`src/rtl/store_buffer_pkg.sv`:
```
// Shared definitions for the store buffer: DMType codes, entry field widths,
// the buffered-store entry struct and the access-size decode.
package store_buffer_pkg;
  localparam int ADDR_W = 32;
  localparam int DATA_W = 32;
  localparam int TYPE_W = 3;

  localparam logic [TYPE_W-1:0] DM_B  = 3'b000;
  localparam logic [TYPE_W-1:0] DM_H  = 3'b001;
  localparam logic [TYPE_W-1:0] DM_W  = 3'b010;
  localparam logic [TYPE_W-1:0] DM_BU = 3'b100;
  localparam logic [TYPE_W-1:0] DM_HU = 3'b101;

  typedef struct packed {
    logic [ADDR_W-1:0] addr;
    logic [DATA_W-1:0] data;
    logic [TYPE_W-1:0] dtype;
  } stb_entry_t;

  // Access size in bytes; only type[1:0] matters, 10 and 11 are both words.
  function automatic logic [2:0] dm_size(input logic [TYPE_W-1:0] t);
    case (t[1:0])
      2'b00:   return 3'd1;
      2'b01:   return 3'd2;
      default: return 3'd4;
    endcase
  endfunction
endpackage

```
`src/rtl/store_buffer_if.sv`:
```
// Bus bundle between the MEM stage / dm and the store buffer.
//   st_*    : store enqueue handshake
//   ld_*    : load conflict check and (optional) forwarding result
//   dm_*    : write port towards data memory
//   fence_* : drain request / buffer-empty indication
// master = pipeline side, slave = store buffer.
interface store_buffer_if;
  import store_buffer_pkg::*;

  logic              st_valid;
  logic              st_ready;
  logic [ADDR_W-1:0] st_addr;
  logic [DATA_W-1:0] st_data;
  logic [TYPE_W-1:0] st_type;

  logic              ld_valid;
  logic [ADDR_W-1:0] ld_addr;
  logic [TYPE_W-1:0] ld_type;
  logic              ld_stall;
  logic              ld_fwd_hit;
  logic [DATA_W-1:0] ld_fwd_data;

  logic              dm_MemWrite;
  logic [TYPE_W-1:0] dm_DMType;
  logic [ADDR_W-1:0] dm_Address;
  logic [DATA_W-1:0] dm_Write_data;

  logic              fence_req;
  logic              fence_done;

  modport master (
    output st_valid, st_addr, st_data, st_type,
    output ld_valid, ld_addr, ld_type, fence_req,
    input  st_ready, ld_stall, ld_fwd_hit, ld_fwd_data,
    input  dm_MemWrite, dm_DMType, dm_Address, dm_Write_data, fence_done
  );

  modport slave (
    input  st_valid, st_addr, st_data, st_type,
    input  ld_valid, ld_addr, ld_type, fence_req,
    output st_ready, ld_stall, ld_fwd_hit, ld_fwd_data,
    output dm_MemWrite, dm_DMType, dm_Address, dm_Write_data, fence_done
  );
endinterface

```
`src/rtl/stb_overlap.sv`:
```
// Byte-range intersection of one buffered store against the current load.
//   vld    : entry holds a pending store
//   e_addr : entry byte address    e_type : entry DMType
//   l_addr : load byte address     l_size : load size in bytes
//   hit    : entry valid and the two byte ranges share at least one byte
// Range ends are formed at ADDR_W+1 bits so an access near 2^32 does not
// wrap around and falsely match low addresses.
module stb_overlap
  import store_buffer_pkg::*;
(
  input  logic              vld,
  input  logic [ADDR_W-1:0] e_addr,
  input  logic [TYPE_W-1:0] e_type,
  input  logic [ADDR_W-1:0] l_addr,
  input  logic [2:0]        l_size,
  output logic              hit
);
  logic [ADDR_W:0] e_lo, e_hi, l_lo, l_hi;

  assign e_lo = {1'b0, e_addr};
  assign l_lo = {1'b0, l_addr};
  assign e_hi = e_lo + {{(ADDR_W-2){1'b0}}, dm_size(e_type)} - 1'b1;
  assign l_hi = l_lo + {{(ADDR_W-2){1'b0}}, l_size} - 1'b1;

  assign hit = vld && (e_lo <= l_hi) && (l_lo <= e_hi);
endmodule

```
`src/rtl/store_buffer.sv`:
```
// FIFO write buffer between the MEM-stage store path and data memory.
// Stores enqueue without stalling; the head retires to dm one per cycle
// whenever the dm port is not used by a load (or the load is stalled).
// Loads overlapping any pending store stall until that store drains.
// Build option STB_FWD_EN: a load matching the youngest overlapping store
// exactly (address and size) is forwarded from the buffer instead.
//   clk, rstn : clock, asynchronous active-low reset
//   bus       : store_buffer_if.slave (st_*, ld_*, dm_*, fence_*)
//   DEPTH     : number of entries, power of 2, >= 2
module store_buffer
  import store_buffer_pkg::*;
#(
  parameter int DEPTH = 4
) (
  input logic           clk,
  input logic           rstn,
  store_buffer_if.slave bus
);
  localparam int IW = $clog2(DEPTH);

  stb_entry_t [DEPTH-1:0] ent;
  logic [DEPTH-1:0]       vld;
  logic [DEPTH-1:0]       hit;
  // Extra MSB distinguishes full from empty when the indices are equal.
  logic [IW:0]            wr_ptr, rd_ptr;
  logic [IW-1:0]          wr_idx, rd_idx;
  logic                   empty, full, push, pop, conflict, stall;
  logic [2:0]             ld_size;
  logic                   unused_in;

  assign wr_idx = wr_ptr[IW-1:0];
  assign rd_idx = rd_ptr[IW-1:0];
  assign empty  = (wr_ptr == rd_ptr);
  assign full   = (wr_ptr[IW] != rd_ptr[IW]) && (wr_idx == rd_idx);

  // No push-through when full: a same-cycle pop does not free a slot early.
  assign push = bus.st_valid && !full;
  // The load owns the dm port unless it is stalled, so draining under a
  // stall is what guarantees the stall eventually clears.
  assign pop  = !empty && (!bus.ld_valid || stall);

  always_ff @(posedge clk or negedge rstn) begin
    if (!rstn) begin
      wr_ptr <= '0;
      rd_ptr <= '0;
      vld    <= '0;
    end else begin
      if (push) begin
        vld[wr_idx] <= 1'b1;
        wr_ptr      <= wr_ptr + 1'b1;
      end
      if (pop) begin
        vld[rd_idx] <= 1'b0;
        rd_ptr      <= rd_ptr + 1'b1;
      end
    end
  end

  // Payload needs no reset; the valid bits and pointers qualify it.
  always_ff @(posedge clk) begin
    if (push) ent[wr_idx] <= '{addr: bus.st_addr, data: bus.st_data, dtype: bus.st_type};
  end

  assign ld_size = dm_size(bus.ld_type);

  for (genvar i = 0; i < DEPTH; i++) begin : g_ovl
    stb_overlap u_ovl (
      .vld    (vld[i]),
      .e_addr (ent[i].addr),
      .e_type (ent[i].dtype),
      .l_addr (bus.ld_addr),
      .l_size (ld_size),
      .hit    (hit[i])
    );
  end

  assign conflict = bus.ld_valid && (|hit);

`ifdef STB_FWD_EN
  logic [IW-1:0]     yng;
  logic [IW-1:0]     slot;
  logic              fwd_ok;
  logic [DATA_W-1:0] yd;

  // Walk oldest to youngest; the last overlapping slot seen wins.
  always_comb begin
    yng  = rd_idx;
    slot = rd_idx;
    for (int k = 0; k < DEPTH; k++) begin
      slot = rd_idx + IW'(k);
      if (hit[slot]) yng = slot;
    end
  end

  assign yd     = ent[yng].data;
  assign fwd_ok = (ent[yng].addr == bus.ld_addr) && (dm_size(ent[yng].dtype) == ld_size);
  assign stall  = conflict && !fwd_ok;

  assign bus.ld_fwd_hit = conflict && fwd_ok;

  always_comb begin
    bus.ld_fwd_data = '0;
    if (bus.ld_fwd_hit) begin
      case (bus.ld_type)
        DM_B:    bus.ld_fwd_data = {{(DATA_W-8){yd[7]}}, yd[7:0]};
        DM_H:    bus.ld_fwd_data = {{(DATA_W-16){yd[15]}}, yd[15:0]};
        DM_BU:   bus.ld_fwd_data = {{(DATA_W-8){1'b0}}, yd[7:0]};
        DM_HU:   bus.ld_fwd_data = {{(DATA_W-16){1'b0}}, yd[15:0]};
        DM_W:    bus.ld_fwd_data = yd;
        default: bus.ld_fwd_data = yd;
      endcase
    end
  end
`else
  assign stall           = conflict;
  assign bus.ld_fwd_hit  = 1'b0;
  assign bus.ld_fwd_data = '0;
`endif

  assign bus.st_ready      = !full;
  assign bus.ld_stall      = stall;
  assign bus.dm_MemWrite   = pop;
  assign bus.dm_DMType     = empty ? '0 : ent[rd_idx].dtype;
  assign bus.dm_Address    = empty ? '0 : ent[rd_idx].addr;
  assign bus.dm_Write_data = empty ? '0 : ent[rd_idx].data;
  // A fence is just "wait until empty"; the request itself needs no state.
  assign bus.fence_done    = empty;

  assign unused_in = ^{bus.fence_req, bus.ld_type[2]};
endmodule

```
`src/flat_wrapper.sv`:
```
// flat-port wrapper written by rule: the top's interface ports become plain ports
module store_buffer_flat import store_buffer_pkg::*;
#(
  parameter int DEPTH = 4
)
  (clk, rstn, bus_st_valid, bus_st_addr, bus_st_data, bus_st_type, bus_ld_valid, bus_ld_addr, bus_ld_type, bus_fence_req, bus_st_ready, bus_ld_stall, bus_ld_fwd_hit, bus_ld_fwd_data, bus_dm_MemWrite, bus_dm_DMType, bus_dm_Address, bus_dm_Write_data, bus_fence_done);
  store_buffer_if bus_i ();
  input logic clk;
  input logic rstn;
  input wire logic [$bits(bus_i.st_valid)-1:0] bus_st_valid;
  input wire logic [$bits(bus_i.st_addr)-1:0] bus_st_addr;
  input wire logic [$bits(bus_i.st_data)-1:0] bus_st_data;
  input wire logic [$bits(bus_i.st_type)-1:0] bus_st_type;
  input wire logic [$bits(bus_i.ld_valid)-1:0] bus_ld_valid;
  input wire logic [$bits(bus_i.ld_addr)-1:0] bus_ld_addr;
  input wire logic [$bits(bus_i.ld_type)-1:0] bus_ld_type;
  input wire logic [$bits(bus_i.fence_req)-1:0] bus_fence_req;
  output wire logic [$bits(bus_i.st_ready)-1:0] bus_st_ready;
  output wire logic [$bits(bus_i.ld_stall)-1:0] bus_ld_stall;
  output wire logic [$bits(bus_i.ld_fwd_hit)-1:0] bus_ld_fwd_hit;
  output wire logic [$bits(bus_i.ld_fwd_data)-1:0] bus_ld_fwd_data;
  output wire logic [$bits(bus_i.dm_MemWrite)-1:0] bus_dm_MemWrite;
  output wire logic [$bits(bus_i.dm_DMType)-1:0] bus_dm_DMType;
  output wire logic [$bits(bus_i.dm_Address)-1:0] bus_dm_Address;
  output wire logic [$bits(bus_i.dm_Write_data)-1:0] bus_dm_Write_data;
  output wire logic [$bits(bus_i.fence_done)-1:0] bus_fence_done;
  assign bus_i.st_valid = bus_st_valid;
  assign bus_i.st_addr = bus_st_addr;
  assign bus_i.st_data = bus_st_data;
  assign bus_i.st_type = bus_st_type;
  assign bus_i.ld_valid = bus_ld_valid;
  assign bus_i.ld_addr = bus_ld_addr;
  assign bus_i.ld_type = bus_ld_type;
  assign bus_i.fence_req = bus_fence_req;
  assign bus_st_ready = bus_i.st_ready;
  assign bus_ld_stall = bus_i.ld_stall;
  assign bus_ld_fwd_hit = bus_i.ld_fwd_hit;
  assign bus_ld_fwd_data = bus_i.ld_fwd_data;
  assign bus_dm_MemWrite = bus_i.dm_MemWrite;
  assign bus_dm_DMType = bus_i.dm_DMType;
  assign bus_dm_Address = bus_i.dm_Address;
  assign bus_dm_Write_data = bus_i.dm_Write_data;
  assign bus_fence_done = bus_i.fence_done;
  store_buffer #(.DEPTH(DEPTH)) u_core (.clk(clk), .rstn(rstn), .bus(bus_i));
endmodule
```
`config.mk`:
```
export PLATFORM = asap7
export DESIGN_NAME = store_buffer_flat
export DESIGN_NICKNAME = d
export VERILOG_FILES = /design/src/rtl/store_buffer_pkg.sv /design/src/rtl/store_buffer_if.sv /design/src/rtl/stb_overlap.sv /design/src/rtl/store_buffer.sv /design/src/flat_wrapper.sv
export SDC_FILE = /design/constraint.sdc
export NUM_CORES = 1
export LEC_CHECK = 0
export BUFFER_PORTS_ARGS = -buffer_cell BUFx4_ASAP7_75t_R
export CELL_PAD_IN_SITES_DETAIL_PLACEMENT = 0
export CELL_PAD_IN_SITES_GLOBAL_PLACEMENT = 1
export CORE_UTILIZATION = 50
export CORNER = TC
export CTS_BUF_LIST = BUFx4_ASAP7_75t_R BUFx8_ASAP7_75t_R
export CTS_CLUSTER_SIZE = 30
export DETAILED_ROUTE_END_ITERATION = 8
export PLACE_DENSITY_LB_ADDON = 0.3
export SLEW_MARGIN = 20
export SYNTH_ARGS = -nofsm -noshare
export SYNTH_HDL_FRONTEND = slang
export SYNTH_SLANG_ARGS = --single-unit
```
`constraint.sdc`:
```
# times in ps, capacitances in fF
create_clock -name clk -period 935 [get_ports clk]
set_input_delay 93.5 -clock clk [delete_from_list [all_inputs] [get_ports clk]]
set_output_delay 93.5 -clock clk [all_outputs]
set_load 10 [all_outputs]
```
==> flow_metrics.env, run 1 <==
export IMPL_clkTransAtPathRegs_ps=16
export IMPL_port_buffers=175
export IMPL_antenna_cells=0
export IMPL_worstPathRequired_ps=842
export IMPL_synth_flop_cell="DFFHQNx1"
export IMPL_seq_area_frac_synth_pct=16.6
export IMPL_n_fill_cell=5517
export IMPL_crit_family="compound AO/OA/AOI/OAI gates"
export IMPL_synth_cell_types=51
export IMPL_start_kind="flip-flop"
export IMPL_crit_chain="INVx1 -> AND3x1 -> OA21x2 -> AOI21x1 -> FAx1 -> BUFx3 -> XNOR2x2 -> AO222x2 -> OR5x1 -> AO21x1 -> OR4x1 -> OR5x1 -> NOR3x1 -> OA31x2 -> AO221x1 -> OA31x2 -> BUFx4"
export IMPL_multi_input_area_sq_um=369
export IMPL_grt_pass1_vias=34400
export IMPL_drive_above_1_share_pct=38.2
export IMPL_skew_ps=6.36
export IMPL_finalHoldViolations=0
export IMPL_num_vias=40500
export IMPL_seq_area_sq_um=82.0
export IMPL_die_h_microns=33.4
export IMPL_numCtsBuffers=38
export IMPL_period_share_pct=98.1
export IMPL_core_area_sq_um=983
export IMPL_final_common_cell="AO21x1"
export IMPL_die_area_sq_mm=0.00112
export IMPL_insertion_delay_ps=89
export IMPL_drtIter0Drc=1184
export IMPL_grt_max_degree=163
export IMPL_async_flop_share_pct=3.60
export IMPL_leakage_nw=399
export IMPL_timing_critical_path_slowest_stage_cell="DFFHQNx1"
export IMPL_max_freq_mhz=1090
export IMPL_ys_ff_latch=278
export IMPL_cp_end_kind="output port"
export IMPL_dpl_cell_area_sq_um=495
export IMPL_grt_pass1_wl_microns=20600
export IMPL_ff2ff_setup_slack_ps=159
export IMPL_synth_cells=4254
export IMPL_route_detailed_drc=0
export IMPL_worstPathArrival_ps=824
export IMPL_fin_nets=4263
export IMPL_grt_overflow_total=0
export IMPL_wire_per_inst_microns=3.21
export IMPL_dp_hpwl_microns=10900
export IMPL_worstReg2RegStart="u_core.ent[237]"
export IMPL_rsz0062_at_grt="false"
export IMPL_total_power_mw=5.90
export IMPL_slew_headroom_pct=28.5
export IMPL_htreeDepth=2
export IMPL_detail_route_first_pass_iterations=4
export IMPL_max_cap_violations=0
export IMPL_antenna_left=0
export IMPL_grt_use_total_pct=14.8
export IMPL_setup_viol=0
export IMPL_io_pins=211
export IMPL_r2r_end="u_core.rd_ptr[2]"
export IMPL_gp_congestion=0.630
export IMPL_finalWirelength_microns=14400
export IMPL_initial_core_util_pct=50.2
export IMPL_slew_violations=0
export IMPL_worstMarginPinSlew_ps=229
export IMPL_irDropWorstVdd_mv=4.36
export IMPL_cts_buffer_depth=3
export IMPL_hold_ws_ps=22.6
export IMPL_path_class="reg2out"
export IMPL_p_per_area_mw_per_mm2=11600
export IMPL_yosysWarnings=1
export IMPL_final_cell_mix="AO21x1, XNOR2x2, NAND2x1"
export IMPL_min_path_type="in2async"
export IMPL_post_cts_setup_buffers=0
export IMPL_crit_buf_inv=3
export IMPL_path_max_fanout=10
export IMPL_syn_to_final_growth_pct=2.83
export IMPL_clock_sinks=278
export IMPL_cts_tree="done"
export IMPL_syn_area_per_cell_sq_um=0.116
export IMPL_post_route_min_period_ps=917
export IMPL_vias_per_cell=9.07
export IMPL_synth_area_sq_um=493
export IMPL_reg2reg_depth=18
export IMPL_row_count=116
export IMPL_tns_ps=0
export IMPL_fin_area_sq_um=507
export IMPL_die_w_microns=33.4
export IMPL_status="complete, no violations"
export IMPL_slowest_delay_ps=81
export IMPL_root_buffer="BUFx8"
-- worst max path at each step --
stage                               start               to  cells after the start
final                     u_core.ent[237]  bus_dm_MemWrite                     17
after global routing      u_core.ent[237]  bus_dm_MemWrite                     17
after CTS                 u_core.ent[237]  bus_dm_MemWrite                     17
after detailed placement   bus_ld_addr[0]  bus_dm_MemWrite                     19
after global placement     bus_ld_addr[0]  bus_dm_MemWrite                     19
after floorplan            bus_ld_addr[0]     bus_ld_stall                     22
-- sequential cells by signal (all words and copies together), names as in the netlist --
signal         count
u_core.ent       268
u_core.vld         4
u_core.rd_ptr      3
u_core.wr_ptr      3
-- per-stage QoR --
stage / cells / utilization (%) / worst slack [ps]
3_3_place_gp: 4396 / 50.4 / 51.0
4_1_cts: 4466 / 51.5 / 14.1
6_report: 4471 / 51.6 / 17.5
3_5_place_dp: 4396 / 50.4 / 47.5
2_1_floorplan: 4295 / - / 140
5_1_grt: 4471 / 51.6 / 0.188
-- cell usage after synthesis (38+ instances only) --
master | count | share of area (%)
OR3x1 | 121 | 2.1
OA211x2 | 210 | 5.0
NAND3x1 | 38 | 1.2
NAND2x1 | 311 | 5.5
XNOR2x2 | 363 | 12
AND4x1 | 102 | 2.1
INVx1 | 284 | 2.5
OR5x1 | 60 | 1.4
DFFHQNx1 | 268 | 16
XOR2x2 | 88 | 2.9
AND3x1 | 193 | 3.4
OR2x2 | 84 | 1.5
AOI21x1 | 72 | 1.7
AND5x1 | 56 | 1.3
OR4x1 | 108 | 2.2
MAJx2 | 65 | 1.7
AND2x2 | 181 | 3.2
BUFx2 | 373 | 5.5
AO21x1 | 431 | 7.6
OAI21x1 | 63 | 1.5
OA21x2 | 202 | 4.2
NOR2x1 | 238 | 4.2
-- area by class of cell --
type | count | area share (%)
sequential | 278 | 16.2
clock inverter | 10 | 0.147
timing repair buffer | 213 | 4.49
tap | 291 | 1.67
inverter | 287 | 2.49
tie | 43 | 0.371
clock buffer | 59 | 1.93
multi-input combinational | 3290 | 72.7
-- metal layers --
layer  track usage (%)  vias to the layer above  wire (microns)  share of wire [%]
M3                30.5                     2756            6990                 49
M1                   -                    14900               -                  -
M5                2.25                        4             327                2.3
M7                   0                        -               0                  0
M4                4.20                      278            1760                 12
M6                   0                        2               0                  0
M2                34.9                    22600            5290                 37
-- cells by family after synthesis --
group | after synthesis | share of synthesized area (%)
buffers and inverters | 684 | 8.59
AO/OA/AOI/OAI | 1232 | 28.4
flip-flops | 278 | 16.6
adder cells (fa/ha/maj) | 70 | 1.94
AND/OR/NAND/NOR | 1531 | 29.6
XOR/XNOR | 457 | 14.9
other | 2 | 0.0177
-- report_power, final --
group	leakage (nW)	switching, mW	internal (mW)
registers	63.3	0.446	0.682
clock network	14.0	0.145	0.204
logic	321	2.18	2.24
-- what timing repair did --
| action | in CTS | in global routing |
|---|---|---|
| gates resized for setup | 1 | 4 |
| hold endpoints to repair | 10 | 0 |
| endpoints found under the setup margin | 1 | 2 |
| hold buffers | 1 | 0 |
(Power assumes the default switching activity.)
==> run 2, diff against run 1 <==
- CORE_UTILIZATION: 50 -> 54
- clock period: 935 -> 1183 ps (I/O delays scaled with it)
==> run 2 against run 1 <==
Compared with the run above:
- the run now ends with slew limit unresolved
- via count is 0.70% higher
- power is 21% lower
- sequential cell count stayed put
- hold slack better by 7.2 ps
- clock-buffer cell count is 4 lower
- critical endpoint unchanged
==> flow_metrics.env, run 2 (synthesis gave the netlist of run 1 again) <==
export IMPL_status="finished with violations"
export IMPL_violations="slew limit"
export IMPL_skew_ps=6.39
export IMPL_grt_overflow_total=0
export IMPL_largest_register_ffs=268
export IMPL_path_class="in2out"
export IMPL_leakage_nw=394
export IMPL_die_h_microns=32.2
export IMPL_grt_pass1_wl_microns=20500
export IMPL_wire_per_inst_microns=3.24
export IMPL_core_area_sq_um=905
export IMPL_start_kind="input pin"
export IMPL_finalHoldViolations=0
export IMPL_io_pins=211
export IMPL_setup_viol=0
export IMPL_n_fill_cell=5288
export IMPL_place_inst=4368
export IMPL_crit_chain="BUFx4 -> INVx1 -> OR4x1 -> OA21x2 -> FAx1 -> OR4x1 -> AO21x1 -> AND4x1 -> OA211x2 -> OR3x1 -> XNOR2x2 -> OR5x1 -> OR4x1 -> OA211x2 -> OAI21x1 -> AOI21x1 -> AO221x1 -> OA31x2 -> BUFx4"
export IMPL_rsz0062_at_grt="false"
export IMPL_tns_ps=0
export IMPL_clockPowerShare_pct=5.5
export IMPL_p_switching_mw=2.20
export IMPL_drtIter0Drc=1050
export IMPL_wl_m2_microns=5170
export IMPL_slew_violations=56
export IMPL_row_count=111
export IMPL_max_cap_violations=0
export IMPL_switching_share_pct=47.3
export IMPL_internal_power_mw=2.45
export IMPL_slowest_delay_ps=77
export IMPL_critPathMostFrequentCell="OR4x1"
export IMPL_antenna_left=0
export IMPL_worstPathRequired_ps=1065
export IMPL_route_detailed_drc=0
export IMPL_grt_max_degree=201
export IMPL_stdcell_count=4436
export IMPL_initial_core_util_pct=54.5
export IMPL_finalWirelength_microns=14400
export IMPL_gp_congestion=0.640
export IMPL_postCtsResizedCells=0
export IMPL_hold_buffers=0
export IMPL_die_w_microns=32.2
export IMPL_drive_above_1_share_pct=37.7
export IMPL_routed_wl_m4_microns=1980
export IMPL_seqPwrFrac_pct=19.5
export IMPL_post_route_min_period_ps=1024
export IMPL_num_vias=40800
export IMPL_dpl_cell_area_sq_um=493
export IMPL_cts_tree="done"
export IMPL_largest_register="u_core.ent"
export IMPL_syn_to_final_growth_pct=2.17
export IMPL_htreeDepth=2
export IMPL_p_per_area_mw_per_mm2=9210
export IMPL_irDropWorstVdd_mv=3.02
export IMPL_numCtsBuffers=37
export IMPL_grt_use_total_pct=15.9
export IMPL_final_common_cell="AO21x1"
export IMPL_max_freq_mhz=976
export IMPL_largestRegisters="u_core.ent (268), u_core.vld (4)"
export IMPL_clkTransAtPathRegs_ps=16
export IMPL_post_cts_setup_buffers=0
export IMPL_clock_sinks=278
export IMPL_cp_end_kind="output port"
export IMPL_path_max_fanout=15
export IMPL_grt_pass1_vias=34400
export IMPL_timing_critical_path_slowest_stage_cell="FAx1"
export IMPL_cts_buffer_depth=3
export IMPL_detail_route_first_pass_iterations=4
export IMPL_worstMarginPinSlew_ps=436
export IMPL_fin_nets=4245
export IMPL_min_path_type="in2async"
export IMPL_worstPathArrival_ps=906
export IMPL_p_comb_share_pct=75.0
export IMPL_dp_hpwl_microns=10700
export IMPL_die_area_sq_mm=0.00104
export IMPL_final_cell_mix="AO21x1, XNOR2x2, NAND2x1"
export IMPL_hold_ws_ps=29.8
export IMPL_insertion_delay_ps=89
export IMPL_vias_per_cell=9.20
export IMPL_root_buffer="BUFx8"
export IMPL_period_share_pct=86.6
export IMPL_m3_length_microns=6890
export IMPL_fin_area_sq_um=504
export IMPL_slew_headroom_pct=-36.3
export IMPL_port_buffers=175
export IMPL_antenna_cells=0
==> run 2: final timing paths <==
kind | slack (ps) | endpoint | start | cells after the start
setup / recovery | 159 | bus_dm_MemWrite | bus_ld_addr[1] | 19
hold / removal | 30 | u_core.rd_ptr[1] | rstn | 1
setup reg to reg | 357 | u_core.vld[1] | u_core.ent[237] | 18
hold reg to reg | 63 | u_core.rd_ptr[2] | u_core.rd_ptr[2] | 1
max in group asynchronous | 1136 | u_core.vld[0] | rstn | 1
min in group clk | 62 | u_core.ent[79] | bus_st_data[9] | 2
==> run 2: routing by layer <==
layer,GRT usage [%],part of all wire [%]
M2,37.4,36
M3,32.2,48
M4,4.90,14
M5,2.48,2.3
M6,0,0.014
M7,0,0
==> run 2: through the flow <==
stage                     power (mW)  setup slack [ps]  util (%)
final                           4.64               159      55.7
after global routing            4.77               157      55.7
after CTS                       4.60               184      55.6
after detailed placement        4.35               187      54.5
after global placement          4.33               189      54.5
after floorplan                 3.91               339         -
==> run 2: power groups by stage <==
| stage | Combinational (mW) | Sequential, mW | Clock (mW) |
|---|---|---|---|
| after global placement | 3.43 | 0.904 | 0 |
| after CTS | 3.45 | 0.896 | 0.257 |
| after global routing | 3.59 | 0.917 | 0.268 |
| after detailed placement | 3.44 | 0.906 | 0 |
| after floorplan | 3.28 | 0.635 | 0 |
| final | 3.48 | 0.905 | 0.257 |
==> run 2: worst max-delay path: cells and delay by family <==
kind | cells | cell delay [ps]
fa+ha+maj | 1 | 77
simple gates | 6 | 293
buf+inv | 3 | 110
xor+xnor | 1 | 49
compound gates | 8 | 241
==> run 2: cell type report <==
class,count,area [sq um],share of cell area [%]
clock buffers,55,8.82,1.75
clock inverters,9,0.685,0.136
inverters,287,12.6,2.51
multi-input cells,3290,369,73.2
flip-flops and latches,278,81.9,16.3
well taps,278,8.11,1.61
tie cells,43,1.88,0.373
repair buffers,196,21.0,4.17
==> run 3, diff against run 2 <==
- CORE_UTILIZATION: 54 -> 52
==> run 3 against run 2 <==
Compared with the run above:
- the run still ends with slew limit unresolved
- critical endpoint unchanged
- die area increased by 3.6%
- clock power about the same
- final cell count grew 0.16%
- global-route usage is 0.39 points lower
- sequential cell count is the same
- cell area barely moved
- first-iteration DRC count is 10% higher
- clock skew increased by 0.21 ps
- largest power group unchanged
- register-to-register slack improved by 3 ps
- maximum frequency rose by 0.99%
- routed wire length up 1.2%
- critical path type unchanged
- clock-buffer cell count down 1
==> flow_metrics.env, run 3 (synthesis gave the netlist of run 1 again) <==
export IMPL_worstReg2RegStart="u_core.ent[237]"
export IMPL_detail_route_first_pass_iterations=5
export IMPL_max_freq_mhz=986
export IMPL_fin_area_sq_um=504
export IMPL_port_buffers=175
export IMPL_finalHoldViolations=0
export IMPL_ff2ff_setup_slack_ps=361
export IMPL_worstPathArrival_ps=896
export IMPL_htreeDepth=2
export IMPL_start_kind="input pin"
export IMPL_setup_viol=0
export IMPL_postCtsResizedCells=0
export IMPL_final_common_cell="AO21x1"
export IMPL_die_h_microns=32.8
export IMPL_io_pins=211
export IMPL_largestRegisters="u_core.ent (268), u_core.vld (4)"
export IMPL_p_per_area_mw_per_mm2=9210
export IMPL_hold_buffers=0
export IMPL_drtIter0Drc=1158
export IMPL_r2r_end="u_core.vld[1]"
export IMPL_largest_register="u_core.ent"
export IMPL_violations="slew limit"
export IMPL_topRoutingLayerUsed="M6"
export IMPL_insertion_delay_ps=89
export IMPL_cts_tree="done"
export IMPL_antenna_cells=0
export IMPL_dp_hpwl_microns=10800
export IMPL_row_count=113
export IMPL_post_route_min_period_ps=1014
export IMPL_antenna_left=0
export IMPL_grt_pass1_wl_microns=20700
export IMPL_gp_congestion=0.667
export IMPL_post_cts_setup_buffers=0
export IMPL_leakage_nw=393
export IMPL_num_vias=40900
export IMPL_route_detailed_drc=0
export IMPL_status="finished with violations"
export IMPL_utilization_pct=53.7
export IMPL_skew_ps=6.60
export IMPL_clkTransAtPathRegs_ps=15
export IMPL_wire_per_inst_microns=3.28
export IMPL_initial_core_util_pct=52.6
export IMPL_routed_wl_m4_microns=1920
export IMPL_period_share_pct=85.7
export IMPL_cp_end_kind="output port"
export IMPL_slew_headroom_pct=-4.24
export IMPL_syn_to_final_growth_pct=2.12
export IMPL_grt_use_total_pct=15.5
export IMPL_drive_above_1_share_pct=37.7
export IMPL_dpl_cell_area_sq_um=493
export IMPL_tns_ps=0
export IMPL_vias_per_cell=9.21
export IMPL_irDropWorstVdd_mv=2.76
export IMPL_grt_overflow_total=0
export IMPL_die_w_microns=32.8
export IMPL_slew_violations=22
export IMPL_fin_nets=4245
export IMPL_finalWirelength_microns=14600
export IMPL_worstPathRequired_ps=1065
export IMPL_final_cell_mix="AO21x1, XNOR2x2, NAND2x1"
export IMPL_reg2reg_depth=18
export IMPL_worstMarginPinSlew_ps=334
export IMPL_root_buffer="BUFx8"
export IMPL_largest_register_ffs=268
export IMPL_path_class="in2out"
export IMPL_path_max_fanout=15
export IMPL_grt_pass1_vias=34300
export IMPL_grt_max_degree=106
export IMPL_rsz0062_at_grt="false"
export IMPL_die_area_sq_mm=0.00108
export IMPL_min_path_type="in2async"
export IMPL_wl_m2_microns=5350
export IMPL_core_area_sq_um=937
export IMPL_clock_sinks=278
export IMPL_m3_length_microns=6900
export IMPL_cts_buffer_depth=3
export IMPL_max_cap_violations=0
export IMPL_numCtsBuffers=37
[run 3: changes by cell type in the layout (fill, tap and decap cells not counted), moves of 2 or more]
cell and change:
CKINVDCx6p67 +2, INVx3 +4, INVx4 -2, BUFx24 -2, BUFx3 +3
[run 3: area by class of cell]
class,instances,area (sq um)
clock inverters,12,1.34
multi-input cells,3290,369
repair buffers,196,20.2
well taps,283,8.25
inverters,287,12.6
flip-flops and latches,278,81.9
fillers,5423,434
tie cells,43,1.88
clock buffers,54,8.65
[run 3: worst max path at each step]
stage                   startpoint  slack, ps               to
floorplan           bus_ld_addr[0]        339     bus_ld_stall
global placement    bus_ld_addr[1]        190  bus_dm_MemWrite
detailed placement  bus_ld_addr[1]        186  bus_dm_MemWrite
CTS                 bus_ld_addr[1]        185  bus_dm_MemWrite
global route        bus_ld_addr[1]        153  bus_dm_MemWrite
finish              bus_ld_addr[1]        169  bus_dm_MemWrite
[run 3: per-stage QoR]
stage / setup slack [ps] / cells / hold slack (ps) / power (mW)
floorplan: 339 / 4295 / 57.1 / 3.91
global placement: 190 / 4375 / 61.4 / 4.34
detailed placement: 186 / 4375 / 62.0 / 4.35
CTS: 185 / 4441 / 24.3 / 4.61
global route: 153 / 4443 / 24.5 / 4.78
finish: 169 / 4443 / 30.2 / 4.64
[run 3: per-layer routing]
metal	up-vias	GRT usage (%)
M1	14800	-
M2	22800	37.3
M3	2962	31.1
M4	317	4.24
M5	4	2.57
M6	0	0
M7	-	0
[run 3: power by group]
group	switching, mW	leakage, nW	total [mW]	internal [mW]
Combinational	1.72	317	3.48	1.76
Sequential	0.366	63.2	0.905	0.539
Clock	0.115	12.5	0.258	0.143
[run 3: critical path, stage by stage]
cell	delay [ps]
BUFx4	31
INVx1	32
OR4x1	43
OA21x2	22
FAx1	76
OR4x1	43
AO21x1	33
AND4x1	67
OA211x2	43
OR3x1	52
XNOR2x2	48
OR5x1	46
OR4x1	39
OA211x2	34
OAI21x1	15
AOI21x1	14
AO221x1	39
OA31x2	37
BUFx4	46
